This run uses the IHP SG13G2 PDK with a modified .lib file. The gates' delay, capacitance and power values were changed, so the results differ from those of the original IHP SG13G2. The other PDK files (.lef, .gds, wire RC) are unchanged.

==> src/rtl/sdram_access_arbiter.sv <==
// Boots the SDRAM controller, then grants one full-row burst at a time to a writer or reader.
// Optional watchdog on grant/burst states: define SDRAM_ARB_WATCHDOG_EN.
module sdram_access_arbiter #(
  parameter int unsigned ROWS       = 4096,
  parameter int unsigned BURST_LEN  = 256,
  parameter int unsigned WDT_CYCLES = 4096
) (
  input  logic                     clk_i,
  input  logic                     rst_ni,
  input  logic                     boot_i,
  input  logic                     wr_req_i,
  input  logic                     rd_req_i,
  output logic                     wr_grant_o,
  output logic                     rd_grant_o,
  output logic                     wr_done_o,
  output logic                     rd_done_o,
  output logic [$clog2(ROWS):0]    fill_level_o,
  output logic                     ctrl_start_o,
  output logic                     ctrl_write_mode_o,
  output logic                     ctrl_read_mode_o,
  input  logic                     ctrl_tx_active_i,
  input  logic                     ctrl_rx_active_i,
  input  logic                     ctrl_init_done_i,
  output logic                     ready_o,
  output logic                     burst_err_o,
  output logic                     timeout_o
);

  localparam int unsigned FillW = $clog2(ROWS) + 1;
  localparam int unsigned CntW  = $clog2(BURST_LEN + 1) + 1;

  typedef enum logic [2:0] {
    StIdle, StInit, StArb, StWrReq, StWrBurst, StRdReq, StRdBurst, StGap
  } state_e;

  state_e            state_q, state_d;
  logic [FillW-1:0]  fill_q, fill_d;
  logic [CntW-1:0]   cnt_q, cnt_d, cnt_inc;
  logic              last_wr_q, last_wr_d;
  logic              err_q, err_d;
  logic              ready_q, ready_d;
  logic              start_q, start_d;
  logic              wr_done_q, wr_done_d;
  logic              rd_done_q, rd_done_d;
  logic              tx_q, rx_q;
  logic              wr_elig, rd_elig, unexpected;

`ifdef SDRAM_ARB_WATCHDOG_EN
  localparam int unsigned WdtW = $clog2(WDT_CYCLES + 1);
  logic [WdtW-1:0]   wdt_q, wdt_d;
  logic              timeout_q, timeout_d;
`endif

  always_ff @(posedge clk_i) begin
    if (!rst_ni) begin
      state_q   <= StIdle;
      fill_q    <= '0;
      cnt_q     <= '0;
      last_wr_q <= 1'b0;
      err_q     <= 1'b0;
      ready_q   <= 1'b0;
      start_q   <= 1'b0;
      wr_done_q <= 1'b0;
      rd_done_q <= 1'b0;
      tx_q      <= 1'b0;
      rx_q      <= 1'b0;
`ifdef SDRAM_ARB_WATCHDOG_EN
      wdt_q     <= '0;
      timeout_q <= 1'b0;
`endif
    end else begin
      state_q   <= state_d;
      fill_q    <= fill_d;
      cnt_q     <= cnt_d;
      last_wr_q <= last_wr_d;
      err_q     <= err_d;
      ready_q   <= ready_d;
      start_q   <= start_d;
      wr_done_q <= wr_done_d;
      rd_done_q <= rd_done_d;
      tx_q      <= ctrl_tx_active_i;
      rx_q      <= ctrl_rx_active_i;
`ifdef SDRAM_ARB_WATCHDOG_EN
      wdt_q     <= wdt_d;
      timeout_q <= timeout_d;
`endif
    end
  end

  assign wr_elig    = wr_req_i && (fill_q < FillW'(ROWS));
  assign rd_elig    = rd_req_i && (fill_q != '0);
  assign cnt_inc    = (cnt_q == '1) ? cnt_q : cnt_q + CntW'(1);
  assign unexpected = ((state_q == StArb || state_q == StGap) &&
                       (ctrl_tx_active_i || ctrl_rx_active_i)) ||
                      (ctrl_tx_active_i && ctrl_rx_active_i);

  always_comb begin
    state_d   = state_q;
    fill_d    = fill_q;
    cnt_d     = cnt_q;
    last_wr_d = last_wr_q;
    err_d     = err_q | unexpected;
    ready_d   = ready_q;
    start_d   = 1'b0;
    wr_done_d = 1'b0;
    rd_done_d = 1'b0;
    unique case (state_q)
      StIdle: begin
        if (boot_i) begin
          start_d = 1'b1;
          state_d = StInit;
        end
      end
      StInit: begin
        if (ctrl_init_done_i) begin
          ready_d = 1'b1;
          state_d = StArb;
        end
      end
      StArb: begin
        cnt_d = '0;
        if (wr_elig && rd_elig) state_d = last_wr_q ? StRdReq : StWrReq;
        else if (wr_elig)       state_d = StWrReq;
        else if (rd_elig)       state_d = StRdReq;
      end
      StWrReq: begin
        // The rising cycle is the first counted word of the burst.
        if (ctrl_tx_active_i && !tx_q) begin
          cnt_d   = CntW'(1);
          state_d = StWrBurst;
        end
      end
      StWrBurst: begin
        if (ctrl_tx_active_i) begin
          cnt_d = cnt_inc;
        end else begin
          if (cnt_q != CntW'(BURST_LEN)) err_d = 1'b1;
          wr_done_d = 1'b1;
          fill_d    = fill_q + FillW'(1);
          last_wr_d = 1'b1;
          state_d   = StGap;
        end
      end
      StRdReq: begin
        if (ctrl_rx_active_i && !rx_q) begin
          cnt_d   = CntW'(1);
          state_d = StRdBurst;
        end
      end
      StRdBurst: begin
        if (ctrl_rx_active_i) begin
          cnt_d = cnt_inc;
        end else begin
          if (cnt_q != CntW'(BURST_LEN)) err_d = 1'b1;
          rd_done_d = 1'b1;
          fill_d    = fill_q - FillW'(1);
          last_wr_d = 1'b0;
          state_d   = StGap;
        end
      end
      StGap:   state_d = StArb;
      default: state_d = StIdle;
    endcase

`ifdef SDRAM_ARB_WATCHDOG_EN
    timeout_d = 1'b0;
    wdt_d     = '0;
    if (state_q == StWrReq || state_q == StWrBurst ||
        state_q == StRdReq || state_q == StRdBurst) begin
      wdt_d = wdt_q + WdtW'(1);
      // Abandon the transfer: no done pulse and no fill change.
      if (wdt_q == WdtW'(WDT_CYCLES - 1)) begin
        timeout_d = 1'b1;
        err_d     = 1'b1;
        wr_done_d = 1'b0;
        rd_done_d = 1'b0;
        fill_d    = fill_q;
        last_wr_d = last_wr_q;
        state_d   = StGap;
      end
    end
`endif
  end

  assign wr_grant_o        = (state_q == StWrReq) || (state_q == StWrBurst);
  assign rd_grant_o        = (state_q == StRdReq) || (state_q == StRdBurst);
  assign ctrl_write_mode_o = (state_q == StWrReq);
  assign ctrl_read_mode_o  = (state_q == StRdReq);
  assign wr_done_o         = wr_done_q;
  assign rd_done_o         = rd_done_q;
  assign fill_level_o      = fill_q;
  assign ctrl_start_o      = start_q;
  assign ready_o           = ready_q;
  assign burst_err_o       = err_q;
`ifdef SDRAM_ARB_WATCHDOG_EN
  assign timeout_o         = timeout_q;
`else
  assign timeout_o         = 1'b0;
`endif

endmodule
==> config.mk <==
export PLATFORM = ihp-sg13g2
export DESIGN_NAME = sdram_access_arbiter
export DESIGN_NICKNAME = d
export VERILOG_FILES = /design/src/rtl/sdram_access_arbiter.sv
export SDC_FILE = /design/constraint.sdc
export NUM_CORES = 1
export LEC_CHECK = 0
export BUFFER_PORTS_ARGS = -buffer_cell sg13g2_buf_2
export CAP_MARGIN = 20
export CORE_ASPECT_RATIO = 0.9
export CORE_MARGIN = 22
export CORE_UTILIZATION = 50
export CTS_CLUSTER_DIAMETER = 100
export DETAILED_ROUTE_END_ITERATION = 7
export LIB_FILES = /design/modified/sg13g2_stdcell_typ_1p20V_25C.lib
export PLACE_DENSITY_LB_ADDON = 0.1
export SLEW_MARGIN = 20
export SYNTH_ARGS = -nofsm -noshare
export SYNTH_HDL_FRONTEND = slang
export SYNTH_SLANG_ARGS = --single-unit
==> constraint.sdc <==
create_clock -name clk_i -period 1.9 [get_ports clk_i]
set_clock_uncertainty 0.05 [all_clocks]
set_input_delay 0.285 -clock clk_i [delete_from_list [all_inputs] [get_ports clk_i]]
set_output_delay 0.285 -clock clk_i [all_outputs]
set_load 0.01 [all_outputs]
==> ihp-sg13g2_excerpts/config.mk <==
# Excerpt of ihp-sg13g2/config.mk
# A value set with ?= is a default, which the design's own settings replace.
export DONT_USE_CELLS += \
sg13g2_lgcp_1 \
sg13g2_sighold \
sg13g2_slgcp_1 \
sg13g2_dfrbp_2
export CORE_MARGIN ?= 17.5
export PLACE_DENSITY ?= 0.65
export MIN_ROUTING_LAYER    ?= Metal2
export MAX_ROUTING_LAYER    ?= Metal5
==> ihp-sg13g2_excerpts/tech.lef <==
# Excerpt of ihp-sg13g2/lef/sg13g2_tech.lef
LAYER Metal2
  TYPE ROUTING ;
  DIRECTION VERTICAL ;
  PITCH 0.48 ;
  WIDTH 0.20 ;
END Metal2
LAYER Metal3
  TYPE ROUTING ;
  DIRECTION HORIZONTAL ;
  PITCH 0.42 ;
  WIDTH 0.20 ;
END Metal3
LAYER Metal4
  TYPE ROUTING ;
  DIRECTION VERTICAL ;
  PITCH 0.48 ;
  WIDTH 0.20 ;
END Metal4
LAYER Metal5
  TYPE ROUTING ;
  DIRECTION HORIZONTAL ;
  PITCH 0.42 ;
  WIDTH 0.20 ;
END Metal5
# Excerpt of ihp-sg13g2/lef/sg13g2_stdcell.lef
SITE CoreSite
  CLASS CORE ;
  SIZE 0.48 BY 3.78 ;
END CoreSite
==> ihp-sg13g2_excerpts/setRC.tcl <==
# Excerpt of ihp-sg13g2/setRC.tcl
# Resistance in kohm and capacitance in pF, per um of wire. Final timing uses extracted values instead.
set_layer_rc -layer Metal2 -resistance 2.53519E-03 -capacitance 1.69121E-04
set_layer_rc -layer Metal3 -resistance 1.54329E-03 -capacitance 1.82832E-04
set_layer_rc -layer Metal4 -resistance 6.31424E-04 -capacitance 1.66454E-04
set_layer_rc -layer Metal5 -resistance 6.84051E-04 -capacitance 8.57431E-05
set_wire_rc -signal -resistance 2.07259E-03 -capacitance 1.73072E-04
set_wire_rc -clock -resistance 2.48603E-03 -capacitance 1.44812E-04
==> ihp-sg13g2_excerpts/modified/cells.lib <==
/* Modified .lib (not the original IHP SG13G2 values) */
/* An excerpt, not the whole library; the values are the modified ones that the flow read. Cells:
   for some kinds of gate, the type with the most instances after synthesis (run 1). It also covers
   part of the worst setup path after synthesis (run 1). Some of that path's arcs have their delay
   table, with only the index points near the path's slews and loads. Where several tables fit an
   arc's edges, the slowest sets its delay; tables that set no delay on this path are left out. The
   other tables are samples, cut to their first index points. Everything else is left out. */
/* /design/modified/sg13g2_stdcell_typ_1p20V_25C.lib (modified) */
library (sg13g2_stdcell_typ_1p20V_25C) {
  delay_model : table_lookup;
  capacitive_load_unit (1,pf);
  leakage_power_unit : "1pW";
  time_unit : "1ns";
  voltage_unit : "1V";
  input_threshold_pct_fall : 50;
  input_threshold_pct_rise : 50;
  nom_voltage : 1.2;
  output_threshold_pct_fall : 50;
  output_threshold_pct_rise : 50;
  slew_lower_threshold_pct_fall : 20;
  slew_lower_threshold_pct_rise : 20;
  slew_upper_threshold_pct_fall : 80;
  slew_upper_threshold_pct_rise : 80;
  power_lut_template (POWER_7x7ds1) {
    variable_1 : input_transition_time;
    variable_2 : total_output_net_capacitance;
  }
  lu_table_template (TIMING_DELAY_7x7ds1) {
    variable_1 : input_net_transition;
    variable_2 : total_output_net_capacitance;
  }
  power_lut_template (passive_POWER_7x1ds1) {
    variable_1 : input_transition_time;
  }
  cell (sg13g2_a21oi_1) {
    area : 9.072;
    cell_leakage_power : 167.136;
    pin (Y) {
      direction : "output";
      function : "!((A1*A2)+B1)";
      internal_power () {
        related_pin : "B1";
        rise_power (POWER_7x7ds1) {
          index_1 ("0.0186, 0.0966, 0.174");
          index_2 ("0.001, 0.0234");
          values ( \
            "0.00180792, 0.00216864", \
            "0.00176, 0.00196801", \
            "0.00188415, 0.00190629" \
          );
        }
      }
    }
    pin (A1) {
      direction : "input";
      capacitance : 0.00355643;
      rise_capacitance : 0.00352339;
      fall_capacitance : 0.00358947;
    }
    pin (A2) {
      direction : "input";
      capacitance : 0.0035984;
      rise_capacitance : 0.00365307;
      fall_capacitance : 0.00354373;
    }
    pin (B1) {
      direction : "input";
      capacitance : 0.00339638;
      rise_capacitance : 0.00347958;
      fall_capacitance : 0.00331319;
    }
  }
  cell (sg13g2_a221oi_1) {
    area : 14.5152;
    pin (Y) {
      direction : "output";
      function : "!((A1*A2)+(B1*B2)+C1)";
      timing () {
        related_pin : "A2";
        timing_sense : negative_unate;
        timing_type : combinational;
        when : "(A1 * B1 * !B2 * !C1)";
        cell_rise (TIMING_DELAY_7x7ds1) {
          index_1 ("0.0186, 0.0966, 0.174");
          index_2 ("0.001, 0.0234");
          values ( \
            "0.155394, 0.416945", \
            "0.195043, 0.458242", \
            "0.221979, 0.488921" \
          );
        }
      }
      timing () {
        related_pin : "B2";
        timing_sense : negative_unate;
        timing_type : combinational;
        when : "(A1 * !A2 * B1 * !C1)";
        cell_rise (TIMING_DELAY_7x7ds1) {
          index_1 ("0.0186, 0.0966, 0.174");
          index_2 ("0.001, 0.0234");
          values ( \
            "0.14061, 0.402039", \
            "0.17851, 0.442243", \
            "0.206311, 0.477287" \
          );
        }
      }
    }
    pin (A1) {
      direction : "input";
      capacitance : 0.00350053;
      rise_capacitance : 0.00347067;
      fall_capacitance : 0.00353038;
    }
    pin (A2) {
      direction : "input";
      capacitance : 0.00354291;
      rise_capacitance : 0.0035999;
      fall_capacitance : 0.00348594;
    }
    pin (B1) {
      direction : "input";
      capacitance : 0.00345095;
      rise_capacitance : 0.00344113;
      fall_capacitance : 0.00346076;
    }
    pin (B2) {
      direction : "input";
      capacitance : 0.0035643;
      rise_capacitance : 0.00364059;
      fall_capacitance : 0.00348801;
    }
    pin (C1) {
      direction : "input";
      capacitance : 0.00336996;
      rise_capacitance : 0.00346138;
      fall_capacitance : 0.00327855;
    }
  }
  cell (sg13g2_and2_1) {
    area : 9.072;
    cell_leakage_power : 159.628;
    pin (X) {
      direction : "output";
      function : "(A*B)";
      timing () {
        related_pin : "A";
        timing_sense : positive_unate;
        timing_type : combinational;
        cell_rise (TIMING_DELAY_7x7ds1) {
          index_1 ("0.0186, 0.0966, 0.174");
          index_2 ("0.001, 0.0234");
          values ( \
            "0.0974573, 0.198571", \
            "0.144776, 0.24732", \
            "0.175828, 0.279587" \
          );
        }
      }
    }
    pin (A) {
      direction : "input";
      capacitance : 0.00310192;
      rise_capacitance : 0.00310413;
      fall_capacitance : 0.0030997;
    }
    pin (B) {
      direction : "input";
      capacitance : 0.00309407;
      rise_capacitance : 0.00315919;
      fall_capacitance : 0.00302894;
    }
  }
  cell (sg13g2_buf_1) {
    area : 7.2576;
    cell_leakage_power : 186.436;
    pin (X) {
      direction : "output";
      function : "A";
    }
    pin (A) {
      direction : "input";
      capacitance : 0.0028066;
      rise_capacitance : 0.00284299;
      fall_capacitance : 0.00277022;
    }
  }
  cell (sg13g2_buf_16) {
    area : 45.36;
    pin (X) {
      direction : "output";
      function : "A";
      timing () {
        related_pin : "A";
        timing_sense : positive_unate;
        timing_type : combinational;
        cell_rise (TIMING_DELAY_7x7ds1) {
          index_1 ("0.174, 0.3294");
          index_2 ("0.001, 0.3744");
          values ( \
            "0.166417, 0.275243", \
            "0.21648, 0.331309" \
          );
        }
      }
    }
    pin (A) {
      direction : "input";
      capacitance : 0.0211419;
      rise_capacitance : 0.0214964;
      fall_capacitance : 0.0207874;
    }
  }
  cell (sg13g2_buf_2) {
    area : 9.072;
    pin (X) {
      direction : "output";
      function : "A";
      timing () {
        related_pin : "A";
        timing_sense : positive_unate;
        timing_type : combinational;
        cell_rise (TIMING_DELAY_7x7ds1) {
          index_1 ("0.174, 0.3294");
          index_2 ("0.001, 0.0468");
          values ( \
            "0.166004, 0.268505", \
            "0.215437, 0.323901" \
          );
        }
      }
    }
    pin (A) {
      direction : "input";
      capacitance : 0.00324788;
      rise_capacitance : 0.00330212;
      fall_capacitance : 0.00319364;
    }
  }
  cell (sg13g2_dfrbpq_1) {
    area : 48.9888;
    cell_leakage_power : 765.774;
    pin (Q) {
      direction : "output";
      function : "IQ";
      timing () {
        related_pin : "CLK";
        timing_sense : non_unate;
        timing_type : rising_edge;
        cell_rise (TIMING_DELAY_7x7ds1) {
          index_1 ("0.0186, 0.0966");
          index_2 ("0.0234, 0.039, 0.0648");
          values ( \
            "0.332334, 0.397308, 0.505113", \
            "0.389553, 0.454701, 0.561969" \
          );
        }
      }
    }
    pin (CLK) {
      direction : "input";
      capacitance : 0.00285277;
      rise_capacitance : 0.00305843;
      fall_capacitance : 0.00261283;
      internal_power () {
        rise_power (passive_POWER_7x1ds1) {
          index_1 ("0.0186, 0.0966");
          values ( \
            "0.00706995, 0.00682272" \
          );
        }
      }
    }
    pin (D) {
      direction : "input";
      capacitance : 0.00146221;
      rise_capacitance : 0.00145182;
      fall_capacitance : 0.00147261;
    }
    pin (RESET_B) {
      direction : "input";
      capacitance : 0.00523926;
      rise_capacitance : 0.00524949;
      fall_capacitance : 0.00523073;
    }
    ff (IQ,IQN) {
      clear : "RESET_B'";
      clocked_on : "CLK";
      next_state : "D";
    }
  }
  cell (sg13g2_inv_1) {
    area : 5.4432;
    cell_leakage_power : 59.853;
    pin (Y) {
      direction : "output";
      function : "!(A)";
      timing () {
        related_pin : "A";
        timing_sense : negative_unate;
        timing_type : combinational;
        cell_rise (TIMING_DELAY_7x7ds1) {
          index_1 ("0.0186, 0.0966");
          index_2 ("0.001, 0.0234, 0.039");
          values ( \
            "0.0164518, 0.0679175, 0.10251", \
            "0.0318667, 0.101903, 0.137874" \
          );
        }
      }
    }
    pin (A) {
      direction : "input";
      capacitance : 0.0041578;
      rise_capacitance : 0.00423284;
      fall_capacitance : 0.00408278;
    }
  }
  cell (sg13g2_mux2_1) {
    area : 18.144;
    cell_leakage_power : 310.387;
    pin (X) {
      direction : "output";
      function : "(!S*A0)+(S*A1)";
      timing () {
        related_pin : "A0";
        timing_sense : positive_unate;
        timing_type : combinational;
        cell_rise (TIMING_DELAY_7x7ds1) {
          index_1 ("0.0186, 0.0966");
          index_2 ("0.001, 0.0234");
          values ( \
            "0.0692086, 0.131073", \
            "0.100319, 0.162475" \
          );
        }
      }
    }
    pin (A0) {
      direction : "input";
      capacitance : 0.0030308;
      rise_capacitance : 0.00307708;
      fall_capacitance : 0.00298451;
    }
    pin (A1) {
      direction : "input";
      capacitance : 0.00314422;
      rise_capacitance : 0.00319032;
      fall_capacitance : 0.00309813;
    }
    pin (S) {
      direction : "input";
      capacitance : 0.00550484;
      rise_capacitance : 0.00555528;
      fall_capacitance : 0.00545439;
    }
  }
  cell (sg13g2_nand2_1) {
    area : 7.2576;
    cell_leakage_power : 124.306;
    pin (Y) {
      direction : "output";
      function : "!(A*B)";
    }
    pin (A) {
      direction : "input";
      capacitance : 0.00392486;
      rise_capacitance : 0.00398159;
      fall_capacitance : 0.00386814;
    }
    pin (B) {
      direction : "input";
      capacitance : 0.00405024;
      rise_capacitance : 0.0042106;
      fall_capacitance : 0.00388987;
    }
  }
  cell (sg13g2_nand3_1) {
    area : 9.072;
    pin (Y) {
      direction : "output";
      function : "!(A*B*C)";
      timing () {
        related_pin : "B";
        timing_sense : negative_unate;
        timing_type : combinational;
        cell_fall (TIMING_DELAY_7x7ds1) {
          index_1 ("0.0186, 0.0966, 0.174");
          index_2 ("0.001, 0.0234");
          values ( \
            "0.0421187, 0.149028", \
            "0.0626477, 0.176221", \
            "0.0761852, 0.201143" \
          );
        }
      }
    }
    pin (A) {
      direction : "input";
      capacitance : 0.00391649;
      rise_capacitance : 0.00396541;
      fall_capacitance : 0.00386757;
    }
    pin (B) {
      direction : "input";
      capacitance : 0.00409291;
      rise_capacitance : 0.00423628;
      fall_capacitance : 0.00394954;
    }
    pin (C) {
      direction : "input";
      capacitance : 0.00405167;
      rise_capacitance : 0.00421634;
      fall_capacitance : 0.003887;
    }
  }
  cell (sg13g2_nor2_1) {
    area : 7.2576;
    cell_leakage_power : 86.2404;
    pin (Y) {
      direction : "output";
      function : "!(A+B)";
      timing () {
        related_pin : "A";
        timing_sense : negative_unate;
        timing_type : combinational;
        cell_rise (TIMING_DELAY_7x7ds1) {
          index_1 ("0.0186, 0.0966, 0.174");
          index_2 ("0.001, 0.0234, 0.039");
          values ( \
            "0.049918, 0.205771, 0.312608", \
            "0.0780766, 0.242808, 0.350004", \
            "0.0933769, 0.275123, 0.383687" \
          );
        }
      }
      internal_power () {
        related_pin : "B";
        rise_power (POWER_7x7ds1) {
          index_1 ("0.0186, 0.0966");
          index_2 ("0.001, 0.0234, 0.039");
          values ( \
            "0.00135263, 0.00160562, 0.00160714", \
            "0.00130212, 0.00145224, 0.00147375" \
          );
        }
      }
    }
    pin (A) {
      direction : "input";
      capacitance : 0.00297987;
      rise_capacitance : 0.00295194;
      fall_capacitance : 0.0030078;
    }
    pin (B) {
      direction : "input";
      capacitance : 0.00286068;
      rise_capacitance : 0.00293291;
      fall_capacitance : 0.00278843;
    }
  }
  cell (sg13g2_o21ai_1) {
    area : 9.072;
    cell_leakage_power : 246.948;
    pin (Y) {
      direction : "output";
      function : "!((A1+A2)*B1)";
      timing () {
        related_pin : "A1";
        timing_sense : negative_unate;
        timing_type : combinational;
        cell_fall (TIMING_DELAY_7x7ds1) {
          index_1 ("0.0186, 0.0966");
          index_2 ("0.001, 0.0234");
          values ( \
            "0.0570015, 0.173902", \
            "0.090051, 0.217163" \
          );
        }
      }
    }
    pin (A1) {
      direction : "input";
      capacitance : 0.003911;
      rise_capacitance : 0.00401845;
      fall_capacitance : 0.00380355;
    }
    pin (A2) {
      direction : "input";
      capacitance : 0.0038751;
      rise_capacitance : 0.00409195;
      fall_capacitance : 0.00365825;
    }
    pin (B1) {
      direction : "input";
      capacitance : 0.00372317;
      rise_capacitance : 0.00382756;
      fall_capacitance : 0.00361878;
    }
  }
  cell (sg13g2_or2_1) {
    area : 9.072;
    cell_leakage_power : 128.682;
    pin (X) {
      direction : "output";
      function : "(A+B)";
      timing () {
        related_pin : "A";
        timing_sense : positive_unate;
        timing_type : combinational;
        cell_rise (TIMING_DELAY_7x7ds1) {
          index_1 ("0.0186, 0.0966");
          index_2 ("0.001, 0.0234");
          values ( \
            "0.0749677, 0.162714", \
            "0.124395, 0.212837" \
          );
        }
      }
    }
    pin (A) {
      direction : "input";
      capacitance : 0.0033575;
      rise_capacitance : 0.00334465;
      fall_capacitance : 0.00337034;
    }
    pin (B) {
      direction : "input";
      capacitance : 0.00312408;
      rise_capacitance : 0.00319459;
      fall_capacitance : 0.00305357;
    }
  }
  cell (sg13g2_tiehi) {
    area : 7.2576;
    cell_leakage_power : 88.8411;
    pin (L_HI) {
      direction : "output";
      function : "1";
    }
  }
  cell (sg13g2_xnor2_1) {
    area : 14.5152;
    cell_leakage_power : 364.214;
    pin (Y) {
      direction : "output";
      function : "!(A^B)";
      timing () {
        related_pin : "A";
        timing_sense : non_unate;
        timing_type : combinational;
        cell_rise (TIMING_DELAY_7x7ds1) {
          index_1 ("0.0186, 0.0966");
          index_2 ("0.001, 0.0234");
          values ( \
            "0.0500444, 0.171502", \
            "0.0753828, 0.201096" \
          );
        }
      }
    }
    pin (A) {
      direction : "input";
      capacitance : 0.00663371;
      rise_capacitance : 0.00667288;
      fall_capacitance : 0.00659455;
    }
    pin (B) {
      direction : "input";
      capacitance : 0.00600421;
      rise_capacitance : 0.00602934;
      fall_capacitance : 0.00597907;
    }
  }
}
(results with the modified .lib)
# ---- Use of the excerpt's cells after synthesis (run 1)
# cell n total_area_um2
set synth_cell_usage {}
lappend synth_cell_usage {dfrbpq_1 34 1665.6}
lappend synth_cell_usage {nor2_1 29 210.5}
lappend synth_cell_usage {a21oi_1 20 181.4}
lappend synth_cell_usage {nand2_1 19 137.9}
lappend synth_cell_usage {o21ai_1 15 136.1}
lappend synth_cell_usage {and2_1 14 127.0}
lappend synth_cell_usage {inv_1 13 70.8}
lappend synth_cell_usage {a221oi_1 8 116.1}
lappend synth_cell_usage {buf_1 8 58.1}
lappend synth_cell_usage {xnor2_1 7 101.6}
lappend synth_cell_usage {nand3_1 7 63.5}
lappend synth_cell_usage {or2_1 5 45.4}
lappend synth_cell_usage {mux2_1 4 72.6}
lappend synth_cell_usage {buf_2 3 27.2}
lappend synth_cell_usage {buf_16 1 45.4}
lappend synth_cell_usage {tiehi 1 7.3}
lappend synth_cell_usage {{types not in the excerpt (19)} 79 948.7}
lappend synth_cell_usage {{all cells} 267 4015.1}

# ---- Slew, load and delay along the worst setup path after synthesis (run 1)
# No wires, ideal clock.
dict set report synth_path_start {
  kind {register to register}
  launch_clock_arrival_ns 0.0000
}
# cell pins edge_in_out in_slew_ns load_pF arc_delay_ns out_arrival_ns
set synth_arcs {}
lappend synth_arcs {dfrbpq_1 {CLK -> Q} {rise -> rise} 0.0000 0.0348 0.3663 0.3663}
lappend synth_arcs {buf_16 {A -> X} {rise -> rise} 0.2234 0.0400 0.1939 0.5602}
lappend synth_arcs {o21ai_1 {A1 -> Y} {rise -> fall} 0.0472 0.0035 0.0825 0.6427}
lappend synth_arcs {a221oi_1 {B2 -> Y} {fall -> rise} 0.0683 0.0095 0.2645 0.9072}
lappend synth_arcs {buf_2 {A -> X} {rise -> rise} 0.2461 0.0364 0.2703 1.1775}
lappend synth_arcs {nand3_1 {B -> Y} {rise -> fall} 0.1246 0.0035 0.0806 1.2581}
lappend synth_arcs {a221oi_1 {A2 -> Y} {fall -> rise} 0.0587 0.0014 0.1810 1.4392}
dict set report synth_capture {
  t_arrival_ns 1.4392
  t_required_ns 1.6260
  path_slack_ns 0.1868
}

(results with the modified .lib)
==> results.sh, run 1 <==
export IMPL_cpMostUsedCell="buf_4"
export IMPL_final_core_util_pct=62.7
export IMPL_drive_above_1_share_pct=15.5
export IMPL_clkSinkCount=34
export IMPL_areaGrowthSynthToFinish_pct=22.1
export IMPL_wirelength_microns=7600
export IMPL_hpwl_microns=6000
export IMPL_core_area_sq_mm=0.00782
export IMPL_muxShareOfSynthArea_pct=1.81
export IMPL_yosys_warnings=1
export IMPL_cts_root_buf="buf_4"
export IMPL_crit_type="reg -> reg"
export IMPL_swShare_pct=29.5
export IMPL_synth_cell_types=35
export IMPL_required_ns=2.03
export IMPL_port_buffers=29
export IMPL_worst_slack_ns=0.107
export IMPL_cts_hold_buf=0
export IMPL_grt_pass1_wl_microns=12400
export IMPL_synth_area_top_cells="dfrbpq_1 (41%), nor2_1 (5.2%), a21oi_1 (4.5%), nand2_1 (3.4%), o21ai_1 (3.4%)"
export IMPL_seqCellArea_sq_mm=0.00167
export IMPL_final_antenna_net_count=0
export IMPL_die_w_microns=138
export IMPL_fin_cells=375
export IMPL_max_cap_viol_count=0
export IMPL_die_area_sq_mm=0.0179
export IMPL_gp_congestion=0.484
export IMPL_syn_inst=267
export IMPL_synth_xor_area_share_pct=4.70
export IMPL_pin_count=31
export IMPL_firstDrtPassIters=4
export IMPL_max_slew_worst_pin_slew_ns=0.340
export IMPL_synth_flop_cell="dfrbpq_1"
export IMPL_synth_comb_area_leader="simple AND/OR/NAND/NOR gates"
export IMPL_pwr_share_seq_pct=54.8
export IMPL_cts_setup_buffers=0
export IMPL_grt_max_degree=9
export IMPL_pre_cts_slack_ns=0.0213
export IMPL_ys_seq_area_share_pct=41.5
export IMPL_crit_slowest_cell="dfrbpq_2"
export IMPL_critPathMaxFanout=8
export IMPL_worst_path_buf_inv=3
export IMPL_hold_viol_final=0
export IMPL_syn_cell_area_sq_mm=0.00402
export IMPL_powerDensity_mw_per_mm2=244
export IMPL_place_inst=360
export IMPL_vias=2073
export IMPL_antenna_found_initial=0
export IMPL_routed_via_density=5.53
export IMPL_cp_arrival_ns=1.92
export IMPL_cts_buffer_depth=2
export IMPL_combinationalPowerShare_pct=18.5
export IMPL_setup_tns_ns=0
export IMPL_multiInputGateArea_sq_mm=0.00211
export IMPL_fanout_violations=0
export IMPL_final_cell_mix="buf_1 (42), tiehi (34), buf_2 (33), dfrbpq_1 (31), nor2_1 (29)"
export IMPL_drc=0
export IMPL_rows=22
export IMPL_wire_per_inst_microns=20.3
export IMPL_irDropWorstVdd_mv=3.91
export IMPL_die_h_microns=129
export IMPL_fin_crit_ns=1.79
export IMPL_drt_initial_drc_count=105
export IMPL_synth_compound_area_share_pct=14.4
export IMPL_start_util_pct=51.3
export IMPL_max_clock_freq_mhz=558
export IMPL_setup_violations=0
export IMPL_clk_insertion_delay_late_ns=0.36
export IMPL_power_frac_clock_pct=26.7
export IMPL_nFillCells=436
export IMPL_htree_levels=3
export IMPL_synth_simple_gate_area_share_pct=31.7
export IMPL_cts_tree="done"
export IMPL_finalCritPeriodShare_pct=94.4
export IMPL_grt_pass1_vias=2159
export IMPL_status="finished, final reports clean"
export IMPL_grt_overflow=0
export IMPL_crit_path_max_incr_delay_ns=0.36
export IMPL_antennaDiodeCount=0
export IMPL_synth_top_cell_by_area="dfrbpq_1"
export IMPL_ys_ff_latch=34
export IMPL_finalNetCount=379
export IMPL_grt_total_usage_pct=6.16
export IMPL_taps=0
export IMPL_numCtsBuffers=9
export IMPL_crit_family="buffers and inverters"
export IMPL_p_int_uw=844
export IMPL_rsz0062_at_grt="false"
export IMPL_power_net_switching_uw=354
export IMPL_final_max_slew_violation_count=0
export IMPL_cts_clk_slew_worst_paths_ns=0.07
export IMPL_crit_chain="buf_2 > nand3b_1 > buf_4 > buf_4 > and4_1 > o21ai_1 > xor2_1 > nor2_1"
export IMPL_worst_setup_path_end_kind="flip-flop"
export IMPL_avgSynthCellArea_sq_um=15.0
export IMPL_crit_path_start_kind="flip-flop"
export IMPL_layout_commonest_cell="buf_1"
export IMPL_hold_path_class="in -> reg"
export IMPL_relSlewSlack_pct=86.4
export IMPL_synth_top_cell_area_share_pct=41.5
export IMPL_p_leak_nw=303
logic make-up (layout without fill, tap and decap cells):
family	after synthesis	count (layout)
compound gates	55	55
simple gates	133	133
buf+inv	26	101
mux	4	4
flops	34	34
xor+xnor	13	13
other cells	2	35
path summary, 6_finish.rpt:
kind                    start         endpoint  slack, ns  cells past startpoint
min          ctrl_rx_active_i             rx_q       0.14                      2
max                state_q[0]  fill_level_o[4]       0.11                      8
max reg2reg        state_q[0]  fill_level_o[4]       0.11                      8
min reg2reg           ready_o          ready_o       0.38                      2
area by class of cell:
class | instances | share of cell area (%)
inverter | 13 | 1.44
sequential | 34 | 34.1
timing repair buffer | 73 | 12.6
multi-input combinational | 205 | 43.1
clock buffer | 15 | 3.55
tie | 35 | 5.18
timing repair:
action | CTS | global route
gates resized for setup | 2 | 4
pin swaps | 0 | 1
setup endpoints to repair | 2 | 13
worst reg2reg max path: cells and delay by family, from the launching register on:
kind / cells / stage delay (ns)
compound gates: 1 / 0.11
xor+xnor: 1 / 0.11
buf+inv: 3 / 0.56
flops: 1 / 0.36
simple gates: 3 / 0.43
Yosys cell counts (6+ instances only):
master	number
dfrbpq_1	34
nor2_1	29
a21oi_1	20
nand2_1	19
o21ai_1	15
and2_1	14
inv_1	13
nor4_1	11
nor3_1	9
a221oi_1	8
buf_1	8
a21o_1	7
nand3_1	7
xnor2_1	7
nand2b_1	6
nand4_1	6
xor2_1	6
metal layers:
layer	track usage [%]	vias up	routed length (microns)
Metal1	-	1148	-
Metal2	16.1	906	4130
Metal3	9.54	19	3400
Metal4	0	0	74
Metal5	0	-	0
flip-flops by register name (all words and copies together), names as in the netlist:
signal / cells
burst_err_o: 1
cnt_q: 10
ctrl_start_o: 1
fill_level_o: 13
last_wr_q: 1
rd_done_o: 1
ready_o: 1
rx_q: 1
state_q: 3
tx_q: 1
wr_done_o: 1
power groups by stage:
stage                     sequential, mW  combinational (mW)  clock (mW)
after floorplan                    0.665               0.155           0
after global placement             0.665               0.216           0
after detailed placement           0.666               0.217           0
after CTS                          0.655               0.219       0.329
after global routing               0.658               0.247       0.362
final                              0.657               0.221       0.320
metrics by stage:
| step | hold slack [ns] | power [mW] | area (sq um) |
|---|---|---|---|
| 2_1_floorplan | 0.367 | 0.820 | 4250 |
| 3_3_place_gp | 0.364 | 0.882 | 4710 |
| 3_5_place_dp | 0.367 | 0.883 | 4710 |
| 4_1_cts | 0.130 | 1.20 | 4890 |
| 5_1_grt | 0.124 | 1.27 | 4900 |
| 6_report | 0.142 | 1.20 | 4900 |
No activity file was read; power rests on OpenSTA's default activity.
==> run 2: changes to the inputs <==
==> constraint.sdc (replaced) <==
create_clock -name clk_i -period 1.9 [get_ports clk_i]
set_clock_uncertainty 0.05 [all_clocks]
set_input_delay 0.095 -clock clk_i [delete_from_list [all_inputs] [get_ports clk_i]]
set_output_delay 0.095 -clock clk_i [all_outputs]
set_load 0.01 [all_outputs]
(results with the modified .lib)
==> run 2 against run 1 <==
  * Flip-flop and latch count unchanged
  * Clock power barely moved
  * Die area unchanged
  * Register-to-register slack got worse by 0.02 ns
  * First-iteration DRC count shrank 34%
  * Core utilization grew 0.70 points
  * Design area grew 1.1%
  * Non-clock buffer count is 3 higher
  * Sequential share of layout area is 0.37 points lower
==> results.sh, run 2 (synthesis results as in run 1) <==
export IMPL_status="finished, final reports clean"
export IMPL_swShare_pct=30.0
export IMPL_dr_wl_metal4_microns=160
export IMPL_power_net_switching_uw=365
export IMPL_worstRegToRegCells=7
export IMPL_htree_levels=3
export IMPL_combinationalPowerShare_pct=19.8
export IMPL_cp_arrival_ns=1.92
export IMPL_die_area_sq_mm=0.0179
export IMPL_dr_wl_metal3_microns=3280
export IMPL_numCtsBuffers=9
export IMPL_placed_cell_area_sq_mm=0.00464
export IMPL_powerDensity_mw_per_mm2=246
export IMPL_cts_clk_slew_worst_paths_ns=0.06
export IMPL_drive_above_1_share_pct=14.6
export IMPL_drt_initial_drc_count=69
export IMPL_fanout_violations=0
export IMPL_taps=0
export IMPL_largest_reg_flops=13
export IMPL_clkSinkCount=34
export IMPL_pin_count=31
export IMPL_hpwl_microns=5850
export IMPL_cts_root_buf="buf_4"
export IMPL_max_slew_worst_pin_slew_ns=0.366
export IMPL_wire_per_inst_microns=20.7
export IMPL_clk_insertion_delay_late_ns=0.36
export IMPL_routed_via_density=5.68
export IMPL_final_area_sq_mm=0.00496
export IMPL_areaGrowthSynthToFinish_pct=23.5
export IMPL_core_area_sq_mm=0.00782
export IMPL_required_ns=1.99
export IMPL_setup_tns_ns=0
export IMPL_metal2_length_microns=4370
export IMPL_drc=0
export IMPL_antenna_found_initial=0
export IMPL_die_w_microns=138
export IMPL_antennaDiodeCount=0
export IMPL_critPathMaxFanout=8
export IMPL_finalNetCount=382
export IMPL_setup_worst_path_start="ctrl_tx_active_i"
export IMPL_wirelength_microns=7820
export IMPL_max_cap_viol_count=0
export IMPL_grt_pass1_wl_microns=12300
export IMPL_hold_path_class="in -> reg"
export IMPL_grt_pass1_vias=2138
export IMPL_grt_max_degree=9
export IMPL_relSlewSlack_pct=85.4
export IMPL_layout_commonest_cell="buf_1"
export IMPL_final_core_util_pct=63.4
export IMPL_p_leak_nw=304
export IMPL_max_clock_freq_mhz=546
export IMPL_endpoint="cnt_q[8]"
export IMPL_hold_viol_final=0
export IMPL_final_cell_mix="buf_1 (43), tiehi (34), buf_2 (32), dfrbpq_1 (31), nor2_1 (29)"
export IMPL_die_h_microns=129
export IMPL_crit_type="in -> reg"
export IMPL_top_layer_used="Metal5"
export IMPL_power_frac_clock_pct=26.5
export IMPL_fin_crit_ns=1.83
export IMPL_grt_total_usage_pct=6.17
export IMPL_r2r_slack_ns=0.09
export IMPL_p_int_uw=853
export IMPL_rows=22
export IMPL_vias=2148
export IMPL_rsz0062_at_grt="true"
export IMPL_firstDrtPassIters=4
export IMPL_rr_endpoint="cnt_q[8]"
export IMPL_holdWs_ns=0.0490
export IMPL_crit_path_start_kind="primary input"
export IMPL_total_power_mw=1.22
export IMPL_cts_tree="done"
export IMPL_gp_congestion=0.487
export IMPL_timing_rr_start="state_q[1]"
export IMPL_finalCritPeriodShare_pct=96.4
export IMPL_worst_setup_path_end_kind="flip-flop"
export IMPL_setup_violations=0
export IMPL_final_max_slew_violation_count=0
export IMPL_port_buffers=29
export IMPL_grt_overflow=0
export IMPL_start_util_pct=51.3
export IMPL_irDropWorstVdd_mv=1.51
export IMPL_cts_buffer_depth=2
export IMPL_pwr_share_seq_pct=53.7
export IMPL_final_antenna_net_count=0
## run 2: layout make-up
| class | count | area, sq um |
|---|---|---|
| inverters | 13 | 70.8 |
| flip-flops and latches | 34 | 1670 |
| repair buffers | 76 | 677 |
| clock buffers | 15 | 174 |
| multi-input cells | 205 | 2110 |
| fillers | 424 | 2870 |
| tie cells | 35 | 254 |
## run 2: timing repair
| action | 4_1_cts | 5_1_grt |
|---|---|---|
| hold endpoints to repair | 4 | 0 |
| cloned | 0 | 0 |
| hold buffers | 4 | 0 |
| setup buffers | 0 | 6 |
| pin swaps | 0 | 4 |
| endpoints found under the setup margin | 1 | 8 |
| resized for setup | 1 | 6 |
## run 2: per-layer routing
metal | track usage (%) | vias up
Metal5 | 0 | -
Metal4 | 0 | 2
Metal3 | 9.27 | 35
Metal2 | 16.5 | 953
Metal1 | - | 1158
## run 2: worst min-delay path by stage
stage                     startpoint            to  slack (ns)  cells after the start
detailed placement            boot_i  ctrl_start_o        0.33                      2
finish                      rd_req_i    state_q[1]        0.05                      4
global placement              boot_i  ctrl_start_o        0.32                      2
global route        ctrl_init_done_i       ready_o        0.03                      4
floorplan           ctrl_rx_active_i          rx_q        0.18                      1
CTS                         rd_req_i    state_q[1]        0.03                      4
## run 2: through the flow
step | setup slack, ns | cells
after floorplan | 0.187 | 300
after global placement | 0.0845 | 353
after detailed placement | 0.0320 | 353
after CTS | 0.0477 | 372
after global routing | -0.0824 | 378
final | 0.0693 | 378
## run 2: power by group through the flow
| stage | logic, mW | registers [mW] | clock network [mW] |
|---|---|---|---|
| detailed placement | 0.216 | 0.666 | 0 |
| floorplan | 0.155 | 0.665 | 0 |
| global route | 0.269 | 0.655 | 0.370 |
| global placement | 0.214 | 0.664 | 0 |
| finish | 0.241 | 0.654 | 0.323 |
| CTS | 0.220 | 0.655 | 0.333 |
## run 2: worst max-delay path: stages
cell           delay [ns]
dlygate4sd3_1        0.50
buf_4                0.18
nand2b_1             0.11
nand2b_1             0.10
a221oi_1             0.28
buf_2                0.26
buf_2                0.17
nand2_1              0.07
a221oi_1             0.16
==> run 3: changes to the inputs <==
--- a/config.mk
+++ b/config.mk
@@ -9,9 +9,10 @@
 export CAP_MARGIN = 20
 export CORE_ASPECT_RATIO = 0.9
 export CORE_MARGIN = 22
-export CORE_UTILIZATION = 50
+export CORE_UTILIZATION = 58
 export CTS_CLUSTER_DIAMETER = 100
 export DETAILED_ROUTE_END_ITERATION = 7
+export HOLD_SLACK_MARGIN = 0.08
 export LIB_FILES = /design/modified/sg13g2_stdcell_typ_1p20V_25C.lib
 export PLACE_DENSITY_LB_ADDON = 0.1
 export SLEW_MARGIN = 20
(results with the modified .lib)
==> run 3 against run 2 <==
  * Hold slack improved by 0.12 ns
  * Combinational power fell by 4%
  * Die area fell by 9.4%
  * Design area fell by 0.26%
  * Non-clock buffer count did not move
  * Cell count did not move
==> results.sh, run 3 (synthesis results as in run 1) <==
export IMPL_status="finished, final reports clean"
export IMPL_cp_arrival_ns=1.89
export IMPL_fin_crit_ns=1.81
export IMPL_antenna_found_initial=0
export IMPL_routed_via_density=5.95
export IMPL_critPathMaxFanout=8
export IMPL_drive_above_1_share_pct=15.1
export IMPL_numCtsBuffers=9
export IMPL_antennaDiodeCount=0
export IMPL_vias=2250
export IMPL_clk_insertion_delay_late_ns=0.36
export IMPL_final_max_slew_violation_count=0
export IMPL_crit_type="in -> reg"
export IMPL_hold_path_class="in -> reg"
export IMPL_irDropWorstVdd_mv=2.26
export IMPL_die_w_microns=132
export IMPL_cts_buffer_depth=2
export IMPL_grt_max_degree=9
export IMPL_grt_overflow=0
export IMPL_final_core_util_pct=74.9
export IMPL_layout_commonest_cell="buf_1"
export IMPL_clkSinkCount=34
export IMPL_die_h_microns=123
export IMPL_nFillCells=325
export IMPL_required_ns=1.98
export IMPL_grt_pass1_wl_microns=13000
export IMPL_crit_family="buffers and inverters"
export IMPL_cts_tree="done"
export IMPL_place_inst=353
export IMPL_crit_path_start_kind="primary input"
export IMPL_firstDrtPassIters=4
export IMPL_crit_chain="dlygate4sd3_1 > buf_2 > nand2b_1 > nand2b_1 > a221oi_1 > buf_2 > nand3_1 > a221oi_1"
export IMPL_p_leak_nw=188
export IMPL_drc=0
export IMPL_fin_cells=378
export IMPL_wirelength_microns=7980
export IMPL_finalNetCount=382
export IMPL_worst_path_buf_inv=3
export IMPL_fanout_violations=0
export IMPL_worst_setup_path_end_kind="flip-flop"
export IMPL_finalCritPeriodShare_pct=95.2
export IMPL_hpwl_microns=6000
export IMPL_start_util_pct=60.8
export IMPL_power_net_switching_uw=364
export IMPL_worst_slack_ns=0.0915
export IMPL_max_cap_viol_count=0
export IMPL_p_int_uw=844
export IMPL_port_buffers=29
export IMPL_largest_reg_flops=13
export IMPL_grt_total_usage_pct=6.98
export IMPL_max_clock_freq_mhz=553
export IMPL_pin_count=31
export IMPL_taps=0
export IMPL_drt_initial_drc_count=105
export IMPL_grt_pass1_vias=2218
export IMPL_crit_slowest_cell="dlygate4sd3_1"
export IMPL_final_cell_mix="buf_1 (40), buf_2 (37), tiehi (34), dfrbpq_1 (31), nor2_1 (29)"
export IMPL_power_frac_clock_pct=26.7
export IMPL_crit_path_max_incr_delay_ns=0.49
export IMPL_total_power_mw=1.21
export IMPL_rows=20
export IMPL_final_antenna_net_count=0
export IMPL_hold_viol_final=0
export IMPL_powerDensity_mw_per_mm2=244
export IMPL_core_area_sq_mm=0.00660
export IMPL_pwr_share_seq_pct=54.2
export IMPL_swShare_pct=30.1
export IMPL_pre_cts_slack_ns=0.0420
export IMPL_setup_tns_ns=0
export IMPL_cts_clk_slew_worst_paths_ns=0.06
export IMPL_setup_violations=0
export IMPL_areaGrowthSynthToFinish_pct=23.1
export IMPL_gp_congestion=0.502
export IMPL_die_area_sq_mm=0.0162
export IMPL_wire_per_inst_microns=21.1
export IMPL_combinationalPowerShare_pct=19.1
export IMPL_relSlewSlack_pct=86.2
export IMPL_rsz0062_at_grt="true"
export IMPL_cts_root_buf="buf_4"
export IMPL_max_slew_worst_pin_slew_ns=0.345
export IMPL_htree_levels=3
-- run 3: timing repair --
action                                 CTS  global route
setup buffers                            0             5
endpoints found under the hold margin    8             0
gates resized for setup                  0             5
setup endpoints to repair                0            20
hold buffers                             5             0
-- run 3: worst min-delay path, delay by kind of cell --
| family | cells | cell delay, ns |
|---|---|---|
| buffers and inverters | 1 | 0.07 |
| AND/OR/NAND/NOR | 3 | 0.27 |
| AO/OA/AOI/OAI | 1 | 0.09 |
-- run 3: worst paths after layout --
path | from | endpoint | slack, ns | depth (start not counted)
worst max-delay path | ctrl_tx_active_i | cnt_q[6] | 0.09 | 8
worst min-delay path | wr_req_i | state_q[1] | 0.17 | 5
worst max register to register | state_q[1] | cnt_q[6] | 0.12 | 6
worst min register to register | ready_o | ready_o | 0.39 | 2
-- run 3: per-layer routing --
metal / wire [microns] / GRT usage, % / vias up
Metal1: - / - / 1159
Metal4: 353 / 0 / 2
Metal5: 35 / 0 / -
Metal2: 4270 / 18.3 / 1011
Metal3: 3320 / 10.6 / 78
-- run 3: stage by stage --
stage | hold WS (ns) | area [sq um]
2_1_floorplan | 0.177 | 4250
3_3_place_gp | 0.322 | 4640
3_5_place_dp | 0.327 | 4640
4_1_cts | 0.157 | 4900
5_1_grt | 0.165 | 4940
6_report | 0.167 | 4940
-- run 3: area by class of cell --
class                           count  area [sq um]  share of cell area, %
Multi-Input combinational cell    205          2110                   42.7
Sequential cell                    34          1670                   33.8
Timing Repair Buffer               76           664                   13.4
Tie cell                           35           254                   5.14
Clock buffer                       15           174                   3.52
Inverter                           13          70.8                   1.43
-- run 3: power groups by stage --
stage | Combinational [mW] | Sequential, mW | Clock (mW)
CTS | 0.215 | 0.655 | 0.328
detailed placement | 0.208 | 0.666 | 0
floorplan | 0.155 | 0.665 | 0
global placement | 0.205 | 0.665 | 0
global route | 0.254 | 0.656 | 0.363
finish | 0.231 | 0.655 | 0.323
